### config.mk
export PLATFORM = ihp-sg13g2
export DESIGN_NAME = cordic_channel_scheduler
export DESIGN_NICKNAME = d
export VERILOG_FILES = /design/src/rtl/cordic_channel_scheduler.sv
export SDC_FILE = /design/constraint.sdc
export NUM_CORES = 1
export LEC_CHECK = 0
export ABC_AREA = 1
export BUFFER_PORTS_ARGS = -buffer_cell sg13g2_buf_2
export CORE_ASPECT_RATIO = 1.5
export CORE_MARGIN = 22
export CORE_UTILIZATION = 48
export CTS_CLUSTER_SIZE = 7
export DETAILED_ROUTE_END_ITERATION = 16
export GPL_TIMING_DRIVEN = 0
export PLACE_DENSITY = 0.81
export REMOVE_ABC_BUFFERS = 1
export SYNTH_ARGS = -nofsm -noshare
export SYNTH_HDL_FRONTEND = slang
export SYNTH_SLANG_ARGS = --single-unit
### constraint.sdc
create_clock -name clk_i -period 1.2 [get_ports clk_i]
set_input_delay 0.18 -clock clk_i [delete_from_list [all_inputs] [get_ports clk_i]]
set_output_delay 0.18 -clock clk_i [all_outputs]
set_load 0.02 [all_outputs]
### src/rtl/cordic_channel_scheduler.sv
`default_nettype none
// ============================================================================
// Module   : cordic_channel_scheduler
// Purpose  : Shares one iterative CORDIC rotator (rotation mode, circular)
//            between N_CH waveform channels. Round-robin arbitration picks a
//            requesting channel, latches its amplitude (X seed) and phase (Z),
//            fires a one-cycle start strobe, waits for the core's done pulse
//            and returns cos/sin tagged with the channel index.
// Ports    : clk_i, rstn_i (async, active-low)
//            req_i/amp_i/phase_i   per-channel request + packed operands
//            gnt_o                 one-hot grant pulse (operands captured)
//            busy_o                high whenever the FSM is not IDLE
//            cordic_strb_o/x_o/z_o start strobe and operands to the core
//            cordic_done_i/x_i/y_i done pulse and cos/sin from the core
//            res_valid_o/ch_o/cos_o/sin_o  tagged result, valid for 1 cycle
//            timeout_o             WAIT timeout pulse
// Config   : CORDIC_SCHED_TIMEOUT_EN - when defined, WAIT gives up after
//            TIMEOUT_CYCLES cycles without done; otherwise timeout_o is 0.
// Revision : 1.0 - initial release
// ============================================================================
module cordic_channel_scheduler #(
    parameter  int N_CH           = 2,
    parameter  int BITWIDTH       = 10,
    parameter  int TIMEOUT_CYCLES = 15,
    localparam int CH_W           = (N_CH > 1) ? $clog2(N_CH) : 1
) (
    input  logic                     clk_i,
    input  logic                     rstn_i,
    input  logic [N_CH-1:0]          req_i,
    input  logic [N_CH*BITWIDTH-1:0] amp_i,
    input  logic [N_CH*BITWIDTH-1:0] phase_i,
    output logic [N_CH-1:0]          gnt_o,
    output logic                     busy_o,
    output logic                     cordic_strb_o,
    output logic [BITWIDTH-1:0]      cordic_x_o,
    output logic [BITWIDTH-1:0]      cordic_z_o,
    input  logic                     cordic_done_i,
    input  logic [BITWIDTH-1:0]      cordic_x_i,
    input  logic [BITWIDTH-1:0]      cordic_y_i,
    output logic                     res_valid_o,
    output logic [CH_W-1:0]          res_ch_o,
    output logic [BITWIDTH-1:0]      res_cos_o,
    output logic [BITWIDTH-1:0]      res_sin_o,
    output logic                     timeout_o
);

    localparam logic [1:0] c_ST_IDLE  = 2'd0;
    localparam logic [1:0] c_ST_START = 2'd1;
    localparam logic [1:0] c_ST_WAIT  = 2'd2;
    localparam logic [1:0] c_ST_DONE  = 2'd3;

    // Elaboration-time sanity checks on the configuration.
    if (N_CH < 2) begin : g_bad_n_ch
        $error("cordic_channel_scheduler: N_CH must be >= 2");
    end
    if (TIMEOUT_CYCLES < 1) begin : g_bad_timeout
        $error("cordic_channel_scheduler: TIMEOUT_CYCLES must be >= 1");
    end

    logic [1:0]          r_state;
    logic [CH_W-1:0]     r_ptr;
    logic [CH_W-1:0]     r_win;
    logic [N_CH-1:0]     r_gnt;
    logic                r_strb;
    logic [BITWIDTH-1:0] r_x;
    logic [BITWIDTH-1:0] r_z;
    logic                r_res_valid;
    logic [CH_W-1:0]     r_res_ch;
    logic [BITWIDTH-1:0] r_cos;
    logic [BITWIDTH-1:0] r_sin;

    // Round-robin search: walk from the pointer upward, wrapping at N_CH-1.
    // The sum carries one extra bit so the wrap works for any N_CH.
    logic            w_found;
    logic [CH_W-1:0] w_winner;
    logic [CH_W:0]   w_sum;
    logic [CH_W-1:0] w_ptr_next;
    logic [N_CH-1:0] w_gnt_onehot;

    always_comb begin
        w_found  = 1'b0;
        w_winner = '0;
        w_sum    = '0;
        for (int i = 0; i < N_CH; i++) begin
            w_sum = {1'b0, r_ptr} + (CH_W+1)'(i);
            if (w_sum >= (CH_W+1)'(N_CH)) begin
                w_sum = w_sum - (CH_W+1)'(N_CH);
            end
            if (!w_found && req_i[w_sum[CH_W-1:0]]) begin
                w_found  = 1'b1;
                w_winner = w_sum[CH_W-1:0];
            end
        end
    end

    assign w_ptr_next   = (w_winner == CH_W'(N_CH-1)) ? '0 : w_winner + 1'b1;
    assign w_gnt_onehot = N_CH'(1) << w_winner;

`ifdef CORDIC_SCHED_TIMEOUT_EN
    localparam int c_TO_W = (TIMEOUT_CYCLES > 1) ? $clog2(TIMEOUT_CYCLES) : 1;
    logic [c_TO_W-1:0] r_cnt;
    logic              r_timeout;
`endif

    always_ff @(posedge clk_i or negedge rstn_i) begin
        if (!rstn_i) begin
            r_state     <= c_ST_IDLE;
            r_ptr       <= '0;
            r_win       <= '0;
            r_gnt       <= '0;
            r_strb      <= 1'b0;
            r_x         <= '0;
            r_z         <= '0;
            r_res_valid <= 1'b0;
            r_res_ch    <= '0;
            r_cos       <= '0;
            r_sin       <= '0;
`ifdef CORDIC_SCHED_TIMEOUT_EN
            r_cnt       <= '0;
            r_timeout   <= 1'b0;
`endif
        end else begin
            // Pulse outputs default low; each state raises only what it owns.
            r_gnt       <= '0;
            r_strb      <= 1'b0;
            r_res_valid <= 1'b0;
`ifdef CORDIC_SCHED_TIMEOUT_EN
            r_timeout   <= 1'b0;
`endif
            case (r_state)
                c_ST_IDLE: begin
                    if (w_found) begin
                        r_state <= c_ST_START;
                        r_win   <= w_winner;
                        r_ptr   <= w_ptr_next;
                        r_gnt   <= w_gnt_onehot;
                        r_strb  <= 1'b1;
                        r_x     <= amp_i[w_winner*BITWIDTH +: BITWIDTH];
                        r_z     <= phase_i[w_winner*BITWIDTH +: BITWIDTH];
                    end
                end
                c_ST_START: begin
                    // A done arriving on the strobe cycle is stale; ignore it.
                    r_state <= c_ST_WAIT;
`ifdef CORDIC_SCHED_TIMEOUT_EN
                    r_cnt   <= '0;
`endif
                end
                c_ST_WAIT: begin
                    if (cordic_done_i) begin
                        r_state     <= c_ST_DONE;
                        r_res_valid <= 1'b1;
                        r_res_ch    <= r_win;
                        r_cos       <= cordic_x_i;
                        r_sin       <= cordic_y_i;
                    end
`ifdef CORDIC_SCHED_TIMEOUT_EN
                    // Done has priority over a coincident limit.
                    else if (r_cnt == c_TO_W'(TIMEOUT_CYCLES-1)) begin
                        r_state   <= c_ST_IDLE;
                        r_timeout <= 1'b1;
                    end else begin
                        r_cnt <= r_cnt + 1'b1;
                    end
`endif
                end
                c_ST_DONE: begin
                    r_state <= c_ST_IDLE;
                end
                default: begin
                    r_state <= c_ST_IDLE;
                end
            endcase
        end
    end

    assign gnt_o         = r_gnt;
    assign busy_o        = (r_state != c_ST_IDLE);
    assign cordic_strb_o = r_strb;
    assign cordic_x_o    = r_x;
    assign cordic_z_o    = r_z;
    assign res_valid_o   = r_res_valid;
    assign res_ch_o      = r_res_ch;
    assign res_cos_o     = r_cos;
    assign res_sin_o     = r_sin;
`ifdef CORDIC_SCHED_TIMEOUT_EN
    assign timeout_o     = r_timeout;
`else
    assign timeout_o     = 1'b0;
`endif

endmodule
`default_nettype wire

Word-level counts from Yosys, hierarchy flattened

Index checks and enable logic that the tools add are counted.

Bits in registers: 49
Input port bits: 65
Output and inout port bits: 47
Word-level logic and storage cells: 55

$add $sub $neg: 4
$mul: 1
Magnitude comparators: 4
Equal/unequal tests: 5
Shift operators: 3
Muxes and demuxes: 20
Reductions and logical operators: 7

Operator list:

| kind                                                               | number |
|---|---|
| variable part select 20 x 6 -> 10 bit                              | 2 |
| 2-to-1 mux 1 bit                                                   | 15 |
| 2-to-1 mux 2 bit                                                   | 4 |
| case mux 2 bit (4 select lines)                                    | 1 |
| AND reduction 2 bit                                                | 3 |
| equality test 2 bit (second input constant)                        | 2 |
| < comparator 1 x 2 -> 1 bit (second input constant)                | 2 |
| multiplier 1 x 3 -> 4 bit (second input constant)                  | 1 |
| inequality test 2 bit (second input constant)                      | 2 |
| adder 1 x 1 -> 2 bit (second input constant)                       | 1 |
| equality test 2 x 1 -> 1 bit (second input constant)               | 1 |
| greater-or-equal comparator 1 x 2 -> 1 bit (second input constant) | 1 |
| greater-or-equal comparator 2 bit (second input constant)          | 1 |
| zero test 2 bit                                                    | 1 |
| nonzero test 2 bit                                                 | 1 |
| left shift 1 x 1 -> 2 bit (first input constant)                   | 1 |
| subtractor 1 bit (second input constant)                           | 2 |
| adder 1 bit (second input constant)                                | 1 |
| logical AND 1 bit                                                  | 1 |
| zero test 1 bit                                                    | 1 |

Depth between registers and ports, before layout

Gate-level depths: netlist (run 1).

Depth after elaboration: 11
Gate-level depth with buffers: 7
Mapped depth without buffers: 6

Worst setup path before layout (run 1)

No wires, ideal clock.

Path kind: reg-to-reg
From: register r_state[1]
To: register r_win
Setup time: 0.119 ns
Arrival time: 0.752 ns
Required time: 1.081 ns
Path slack: 0.329 ns
Stages on the path, launching flop included: 6
Buffers on the path: 1
Clock period less this slack: 0.871 ns
Cell sequence: dfrbpq_1 nand2b_2 nor2_2 inv_4 buf_8 a21o_1

Word-level cells in the longest chain between the ends: 2

Ends and longest elaborated chain:

| item                          | RTL line | RTL |
|---|---|---|
| from (decl)                   | 60       | `logic [1:0] r_state;` |
| from (signal assigned)        | 107      | `r_state <= c_ST_IDLE;` |
| from (signal assigned)        | 133      | `r_state <= c_ST_START;` |
| from (signal assigned)        | 144      | `r_state <= c_ST_WAIT;` |
| zero test 2 bit               | 130      | `case (r_state)` |
| AND reduction 2 bit (no line) | --       |  |
| to (signal assigned)          | 134      | `r_win <= w_winner;` |
| to (decl)                     | 62       | `logic [CH_W-1:0] r_win;` |

No other way between the ends.
A chain may end at the register's enable or synchronous reset.

Final worst setup path (run 1)

From: input port req_i[1]
To: register r_z[5] (netlist: cordic_z_o[5])

Word-level cells in the longest chain between the ends: 8
Elaborated cells between the ends (all ways): 13
Those cells by class: mul (1); shift (1); mux (8); reduce/logical (3)

Ends and longest elaborated chain:

| item                                                 | RTL line | RTL |
|---|---|---|
| from (decl)                                          | 29       | `input logic [N_CH-1:0] req_i,` |
| 2-to-1 mux 1 bit (not written as such) (2 in series) | 89       | `if (!w_found && req_i[w_sum[CH_W-1:0]]) begin` |
| 2-to-1 mux 1 bit                                     | 89       |  |
| zero test 1 bit                                      | 89       |  |
| logical AND 1 bit                                    | 89       |  |
| 2-to-1 mux 1 bit                                     | 89       |  |
| multiplier 1 x 3 -> 4 bit                            | 139      | `r_z <= phase_i[w_winner*BITWIDTH +: BITWIDTH];` |
| variable part select 20 x 6 -> 10 bit                | 139      |  |
| to (signal assigned)                                 | 139      |  |
| to (decl)                                            | 66       | `logic [BITWIDTH-1:0] r_z;` |

Parallel ways exist; a longest one is shown, timed or not. The select of a mux whose other input is x is not followed.

==> results.md, run 1 <==
* Metal2 WL at 5000 µm
* Wire per inst at 25.8 µm
* Cell taking the most area after synthesis: dfrbpq_1
* Synth cell types at 18
* LEAKAGE at 216 nW
* Number of max-fanout violations in the final report at 0
* Outcome: completed
* Worst-skew pair later-pin latency at 0.23 ns
* Well Taps at 0
* Initial DRT Pass Iterations at 4
* Most common cell in the synthesized netlist: nand2_1
* Fin. max-slew vios at 0
* Complex-gate fraction of the synthesized area at 0.526%
* Worst-path fanout max at 8
* Layout cell share with drive strength beyond 1 at 34.8%
* Critical path class: input pin to flip-flop
* PD cells at 1190 mW/mm²
* Largest net degree at the start of global routing at 9
* Final nets at 439
* Simple-gate portion of the synthesized area at 21.2%
* Ys flop type: dfrbpq_1
* Overall Global Routing Usage at 7.35%
* First-pass GRT wire length at 14500 µm
* Sw Ratio at 28.3%
* Final setup vio count at 0
* Placement Cell Area at 0.00515 mm²
* Max layer used: Metal4
* Die X at 120 µm
* Fin. Hold Viols at 0
* Total CTS buffers at 9
* Area fraction of the dominant cell type after synthesis at 58.0%
* Fin util at 64.6%
* HP Class: input pin to flip-flop
* Combinational share of power at 34.0%
* Std cell rows at 29
* Main combinational cell family by area after synthesis: simple AND/OR/NAND/NOR gates
* Xor and xnor area share after synthesis at 0.351%
* Iteration-0 DRC Markers at 88
* Synth top cells by count: 64 x nand2_1, 49 x dfrbpq_1, 43 x inv_1
* DP HPWL at 8000 µm
* Setup crit end kind: flip-flop
* Internal at 4.54 mW
* Routed Metal3 length at 4670 µm
* Die area at 0.0189 mm²
* Maxcap violations at 0
* Clock Skews at 0.00592 ns
* Setup slack after layout at 0.107 ns
* CTS Buffer Depth at 2
* Slew @ Worst Pin at 0.233 ns
* Worst slack, placed at -0.536 ns
* Syn. warnings at 1
* Fill count at 418
* Mux cell area share after synthesis at 9.20%
* DR DRC count at 0
* NetSw at 1.79 mW
* Via count at 1890
* Clock share of power at 10.2%
* H-tree levels at 3
* Num ports at 112
* Diode count at 0
* Metal4 Routed Length at 93 µm
* Top post-synthesis cells by area: dfrbpq_1 58%, nand2_1 11%, mux2_1 9.2%, nand3_1 9.0%, inv_1 5.7%
* Peak VDD IR at 10.6 mV
* RSZ-0062 raised after global routing: no
* Post-route ant nets at 0
* Final instance area at 0.00533 mm²
* Sequential Power Share at 55.8%
* Fmax at 915 MHz
* RD Place Congestion at 0.570
* CTS Sinks at 49
* Final Cycle Share at 91.0%
* CTS Hold Buffers Added at 0
* CTS root buffer: buf_4
* Syn Area/Cell at 17.1 µm²
* Drt via density at 4.99
* Initial Util at 50.1%
* Core area at 0.00826 mm²
* Initial antenna violation count at 0
* Mapped cell area at 0.00414 mm²
* Mapped Cells at 242
* PortBufs at 110
* Number of global-route vias before repair at 2029
* CTS tree: done
* CP Launch Type: input pin
* Global route total overflow at 0
* Post-synthesis sequential area ratio at 58.0%
* Final WL at 9760 µm
* Clock Pin Slew Worst Setup and Hold Paths at 0.05 ns
* WHS at 0.137 ns
* Rel. slew slack at 90.7%
* Die Y-Extent at 158 µm
* WP data arrival at 1.21 ns
* Synthesized flop and latch total at 49
* Final setup TNS at 0 ns
* Synth-to-Final Area Change at 28.8%
* Final min period at 1.09 ns
* CP required at 1.32 ns
[worst paths after layout]
kind | startpoint | end | slack (ns) | cells after the start
worst max-delay path | req_i[1] | cordic_z_o[5] | 0.11 | 9
worst min-delay path | cordic_x_i[4] | res_cos_o[4] | 0.14 | 2
worst max register to register | r_state[1] | cordic_z_o[5] | 0.13 | 6
worst min register to register | r_state[1] | r_state[1] | 0.29 | 1
max in group asynchronous | rstn_i | res_cos_o[0] | 0.34 | 4
min in group asynchronous | rstn_i | res_sin_o[9] | 0.33 | 2
[area by class of cell]
| type | count | area, µm² | area share, % |
|---|---|---|---|
| clock buffers | 9 | 131 | 2.45 |
| clock inverters | 7 | 38.1 | 0.715 |
| inverters | 45 | 252 | 4.73 |
| multi-input cells | 133 | 1300 | 24.4 |
| flip-flops and latches | 49 | 2400 | 45.0 |
| tie cells | 1 | 7.26 | 0.136 |
| repair buffers | 135 | 1200 | 22.6 |
[power groups by stage]
stage	logic [mW]	registers, mW	clock network (mW)
floorplan	0.791	3.94	0
global placement	2.07	3.54	0
detailed placement	2.18	3.56	0
CTS	2.20	3.54	0.666
global route	2.36	3.58	0.732
finish	2.15	3.53	0.646
[per-stage QoR]
stage | std cells | power, mW
2_1_floorplan | 228 | 4.73
3_3_place_gp | 338 | 5.61
3_5_place_dp | 365 | 5.74
4_1_cts | 381 | 6.41
5_1_grt | 379 | 6.68
6_report | 379 | 6.33
[metal layers]
metal	up-vias	global-route usage, %
Metal1	1053	-
Metal2	816	18.8
Metal3	21	11.5
Metal4	0	0
Metal5	-	0
[placed cells by master, fill, tap and decap left out]
cell      netlist  layout
xor2_1          1       1
nand3_1        41      41
nor2_2          1       1
inv_2           1       1
o21ai_1         1       1
nand2b_2        1       1
nor2_1          2       2
buf_1           5      18
nand2_2         0       2
buf_4           2      11
tielo           1       1
inv_1          43      50
a21o_1          1       1
buf_2           3     115
mux2_1         21      21
dfrbpq_1       49      49
inv_4           1       1
nand2_1        64      62
[kinds of logic after synthesis]
group / after synthesis
simple gates: 109
buf+inv: 59
flops: 49
mux: 21
compound gates: 2
xor+xnor: 1
other cells: 1
[state kept, by name, indices dropped and copies added, names as in the netlist]
name,count
cordic_x_o,10
cordic_z_o,10
res_cos_o,10
res_sin_o,10
gnt_o,2
r_state,2
cordic_strb_o,1
r_ptr,1
r_win,1
res_ch_o,1
res_valid_o,1
[critical path, cell delays in order]
cell,delay [ns]
buf_2,0.05
buf_1,0.15
buf_4,0.17
nor2_1,0.05
nor2_2,0.07
buf_1,0.16
buf_1,0.22
nand3_1,0.12
nand2_1,0.04
[timing repair]
action,in CTS,in global routing
setup buffers,2,0
gates resized for setup,9,2
pin swaps,2,0
setup endpoints to repair,23,21
endpoints found under the hold margin,0,0
No activity file was read; power rests on OpenSTA's default activity.
==> inputs of run 2 (changes only) <==
--- a/config.mk
+++ b/config.mk
@@ -5,15 +5,14 @@
 export SDC_FILE = /design/constraint.sdc
 export NUM_CORES = 1
 export LEC_CHECK = 0
-export ABC_AREA = 1
 export BUFFER_PORTS_ARGS = -buffer_cell sg13g2_buf_2
 export CORE_ASPECT_RATIO = 1.5
-export CORE_MARGIN = 22
-export CORE_UTILIZATION = 48
+export CORE_MARGIN = 18
+export CORE_UTILIZATION = 49
 export CTS_CLUSTER_SIZE = 7
 export DETAILED_ROUTE_END_ITERATION = 16
 export GPL_TIMING_DRIVEN = 0
-export PLACE_DENSITY = 0.81
+export PLACE_DENSITY = 0.82
 export REMOVE_ABC_BUFFERS = 1
 export SYNTH_ARGS = -nofsm -noshare
 export SYNTH_HDL_FRONTEND = slang
==> results.md, run 2 <==
* Outcome: completed (unchanged)
* Post-synthesis sequential area ratio at 57.1% (was 58.0%)
* Iteration-0 DRC Markers at 149 (was 88)
* CTS Buffer Depth at 2 (unchanged)
* Fin. Hold Viols at 0 (unchanged)
* DR DRC count at 0 (unchanged)
* Metal2 WL at 5260 µm (was 5000 µm)
* Synth cell types at 22 (was 18)
* CTS tree: done (unchanged)
* Rel. slew slack at 89.8% (was 90.7%)
* Maxcap violations at 0 (unchanged)
* Number of max-fanout violations in the final report at 0 (unchanged)
* Die area at 0.0167 mm² (was 0.0189 mm²)
* CP bufs+invs at 6 (was 5)
* Global route total overflow at 0 (unchanged)
* Synth top cells by count: 49 x dfrbpq_1, 25 x inv_1, 22 x o21ai_1 (was 64 x nand2_1, 49 x dfrbpq_1, 43 x inv_1)
* Core area at 0.00826 mm² (unchanged)
* Num ports at 112 (unchanged)
* Final min period at 1.11 ns (was 1.09 ns)
* RD Place Congestion at 0.495 (was 0.570)
* Top post-synthesis cells by area: dfrbpq_1 57%, mux2_1 9.1%, a221oi_1 6.9%, a22oi_1 5.2%, o21ai_1 4.7% (was dfrbpq_1 58%, nand2_1 11%, mux2_1 9.2%, nand3_1 9.0%, inv_1 5.7%)
* Clock Skews at 0.00683 ns (was 0.00592 ns)
* Final setup vio count at 0 (unchanged)
* Most frequent cell on the critical path: buf_2 (was buf_1)
* # resized after CTS at 6 (was 9)
* Placement Cell Area at 0.00522 mm² (was 0.00515 mm²)
* Worst stage delay on the critical path at 0.20 ns (was 0.22 ns)
* Fin util at 65.5% (was 64.6%)
* Initial DRT Pass Iterations at 4 (unchanged)
* Routed Metal3 length at 4910 µm (was 4670 µm)
* Std cell rows at 29 (unchanged)
* WHS at 0.126 ns (was 0.137 ns)
* Mapped cell area at 0.00421 mm² (was 0.00414 mm²)
* CTS Sinks at 49 (unchanged)
* RSZ-0062 raised after global routing: no (unchanged)
* DP HPWL at 8370 µm (was 8000 µm)
* Well Taps at 0 (unchanged)
* Ys flop type: dfrbpq_1 (unchanged)
* # Post-CTS Setup Buffers at 0 (was 2)
* PortBufs at 110 (unchanged)
* WP data arrival at 1.22 ns (was 1.21 ns)
* Metal4 Routed Length at 319 µm (was 93 µm)
* Slew @ Worst Pin at 0.255 ns (was 0.233 ns)
* Final instance area at 0.00541 mm² (was 0.00533 mm²)
* Final nets at 415 (was 439)
* Area fraction of the dominant cell type after synthesis at 57.1% (was 58.0%)
* Worst-path fanout max at 8 (unchanged)
* First-pass GRT wire length at 15500 µm (was 14500 µm)
* Drt via density at 5.90 (was 4.99)
* Wire per inst at 29.5 µm (was 25.8 µm)
* CP required at 1.31 ns (was 1.32 ns)
* Slowest stage cell, crit path: buf_2 (was buf_1)
* Mapped Cells at 213 (was 242)
* Die X at 112 µm (was 120 µm)
* Crit-path leading delay family: buffers and inverters (unchanged)
* Post-route ant nets at 0 (unchanged)
* Initial Util at 50.9% (was 50.1%)
* Synth-to-Final Area Change at 28.6% (was 28.8%)
* Die Y-Extent at 149 µm (was 158 µm)
* Post-Place Cells at 340 (was 365)
* Commonest non-fill, non-tap cell in the layout: buf_2 (unchanged)
* Syn. warnings at 1 (unchanged)
* PD cells at 1180 mW/mm² (was 1190 mW/mm²)
* Most frequent cells in the layout: 115 x buf_2, 49 x dfrbpq_1, 32 x inv_1, 30 x buf_1, 22 x o21ai_1 (was 115 x buf_2, 62 x nand2_1, 50 x inv_1, 49 x dfrbpq_1, 41 x nand3_1)
* Peak VDD IR at 6.96 mV (was 10.6 mV)
* Fin. max-slew vios at 0 (unchanged)
* Clock Pin Slew Worst Setup and Hold Paths at 0.05 ns (about the same)
* Crit path cell chain: buf_2 > buf_1 > buf_2 > or2_1 > nand2_2 > buf_1 > buf_2 > inv_2 > mux2_1 (was buf_2 > buf_1 > buf_4 > nor2_1 > nor2_2 > buf_1 > buf_1 > nand3_1 > nand2_1)
* Initial antenna violation count at 0 (unchanged)
* H-tree levels at 3 (unchanged)
* CP Launch Type: input pin (unchanged)
* Syn Area/Cell at 19.7 µm² (was 17.1 µm²)
* CTS Hold Buffers Added at 0 (unchanged)
* Overall Global Routing Usage at 8.65% (was 7.35%)
* Fill count at 407 (was 418)
* Most common cell in the synthesized netlist: dfrbpq_1 (was nand2_1)
* Layout cell share with drive strength beyond 1 at 36.9% (was 34.8%)
* Fmax at 898 MHz (was 915 MHz)
* Critical path class: input pin to flip-flop (unchanged)
* Via count at 2094 (was 1890)
* Synthesized flop and latch total at 49 (unchanged)
* Setup crit end kind: flip-flop (unchanged)
* Total CTS buffers at 9 (unchanged)
* Largest net degree at the start of global routing at 9 (unchanged)
* Number of global-route vias before repair at 2154 (was 2029)
* LEAKAGE at 217 nW (was 216 nW)
* Final WL at 10500 µm (was 9760 µm)
* HP Class: input pin to asynchronous set/reset pin (was input pin to flip-flop)
* Final setup TNS at 0 ns (unchanged)
* Worst-skew pair later-pin latency at 0.23 ns (about the same)
* Non-Filler Instances at 355 (was 379)
* CTS root buffer: buf_4 (unchanged)
* Cell taking the most area after synthesis: dfrbpq_1 (unchanged)
* Diode count at 0 (unchanged)
* Final Cycle Share at 92.8% (was 91.0%)
==> run 2: cell families (layout without fill, tap and decap cells) <==
| logic type | count (synthesis) | after routing | share of synthesized area, % |
|---|---|---|---|
| AOI/OAI and AO/OA | 62 | 62 | 16.8 |
| xor gates and xnor gates | 1 | 1 | 0.345 |
| buffers and inverters | 48 | 190 | 9.67 |
| DFF | 49 | 49 | 57.1 |
| muxes | 21 | 21 | 9.06 |
| other | 1 | 1 | 0.173 |
| and+or+nand+nor | 31 | 31 | 6.86 |
==> run 2: area by class of cell <==
cell class | instances | area (µm²) | share of cell area [%]
Timing Repair Buffer | 147 | 1290 | 23.9
Inverter | 27 | 151 | 2.78
Multi-Input combinational cell | 115 | 1390 | 25.7
Tie cell | 1 | 7.26 | 0.134
Clock buffer | 9 | 131 | 2.42
Clock inverter | 7 | 38.1 | 0.704
Sequential cell | 49 | 2400 | 44.4
==> run 2: stage by stage <==
stage                     power [mW]  worst slack (ns)
after floorplan                 4.75            -0.129
after global placement          5.63            -0.424
after detailed placement        5.77            -0.470
after CTS                       6.43            0.0114
after global routing            6.71            0.0361
final                           6.40            0.0865
==> run 2: per-layer routing <==
layer   track usage [%]  vias up  part of all wire (%)
Metal1                -     1070                     -
Metal2             21.4      971                    50
Metal3             14.1       53                    47
Metal4                0        0                   3.0
Metal5                0        -                     0
==> run 2: worst paths after layout <==
| kind | startpoint | endpoint | slack, ns | depth (start not counted) |
|---|---|---|---|---|
| hold / removal | rstn_i | res_sin_o[0] | 0.13 | 1 |
| hold reg to reg | res_ch_o | res_ch_o | 0.29 | 2 |
| max in group asynchronous | rstn_i | res_cos_o[4] | 0.23 | 4 |
| setup / recovery | req_i[1] | r_ptr | 0.09 | 9 |
| setup reg to reg | r_ptr | r_ptr | 0.14 | 5 |
| min in group clk_i | phase_i[6] | cordic_z_o[6] | 0.13 | 3 |
==> run 2: power by group <==
part           internal (mW)  switching [mW]
Clock                  0.294           0.362
Combinational          0.965            1.27
Sequential              3.28           0.232
Total                   4.54            1.86
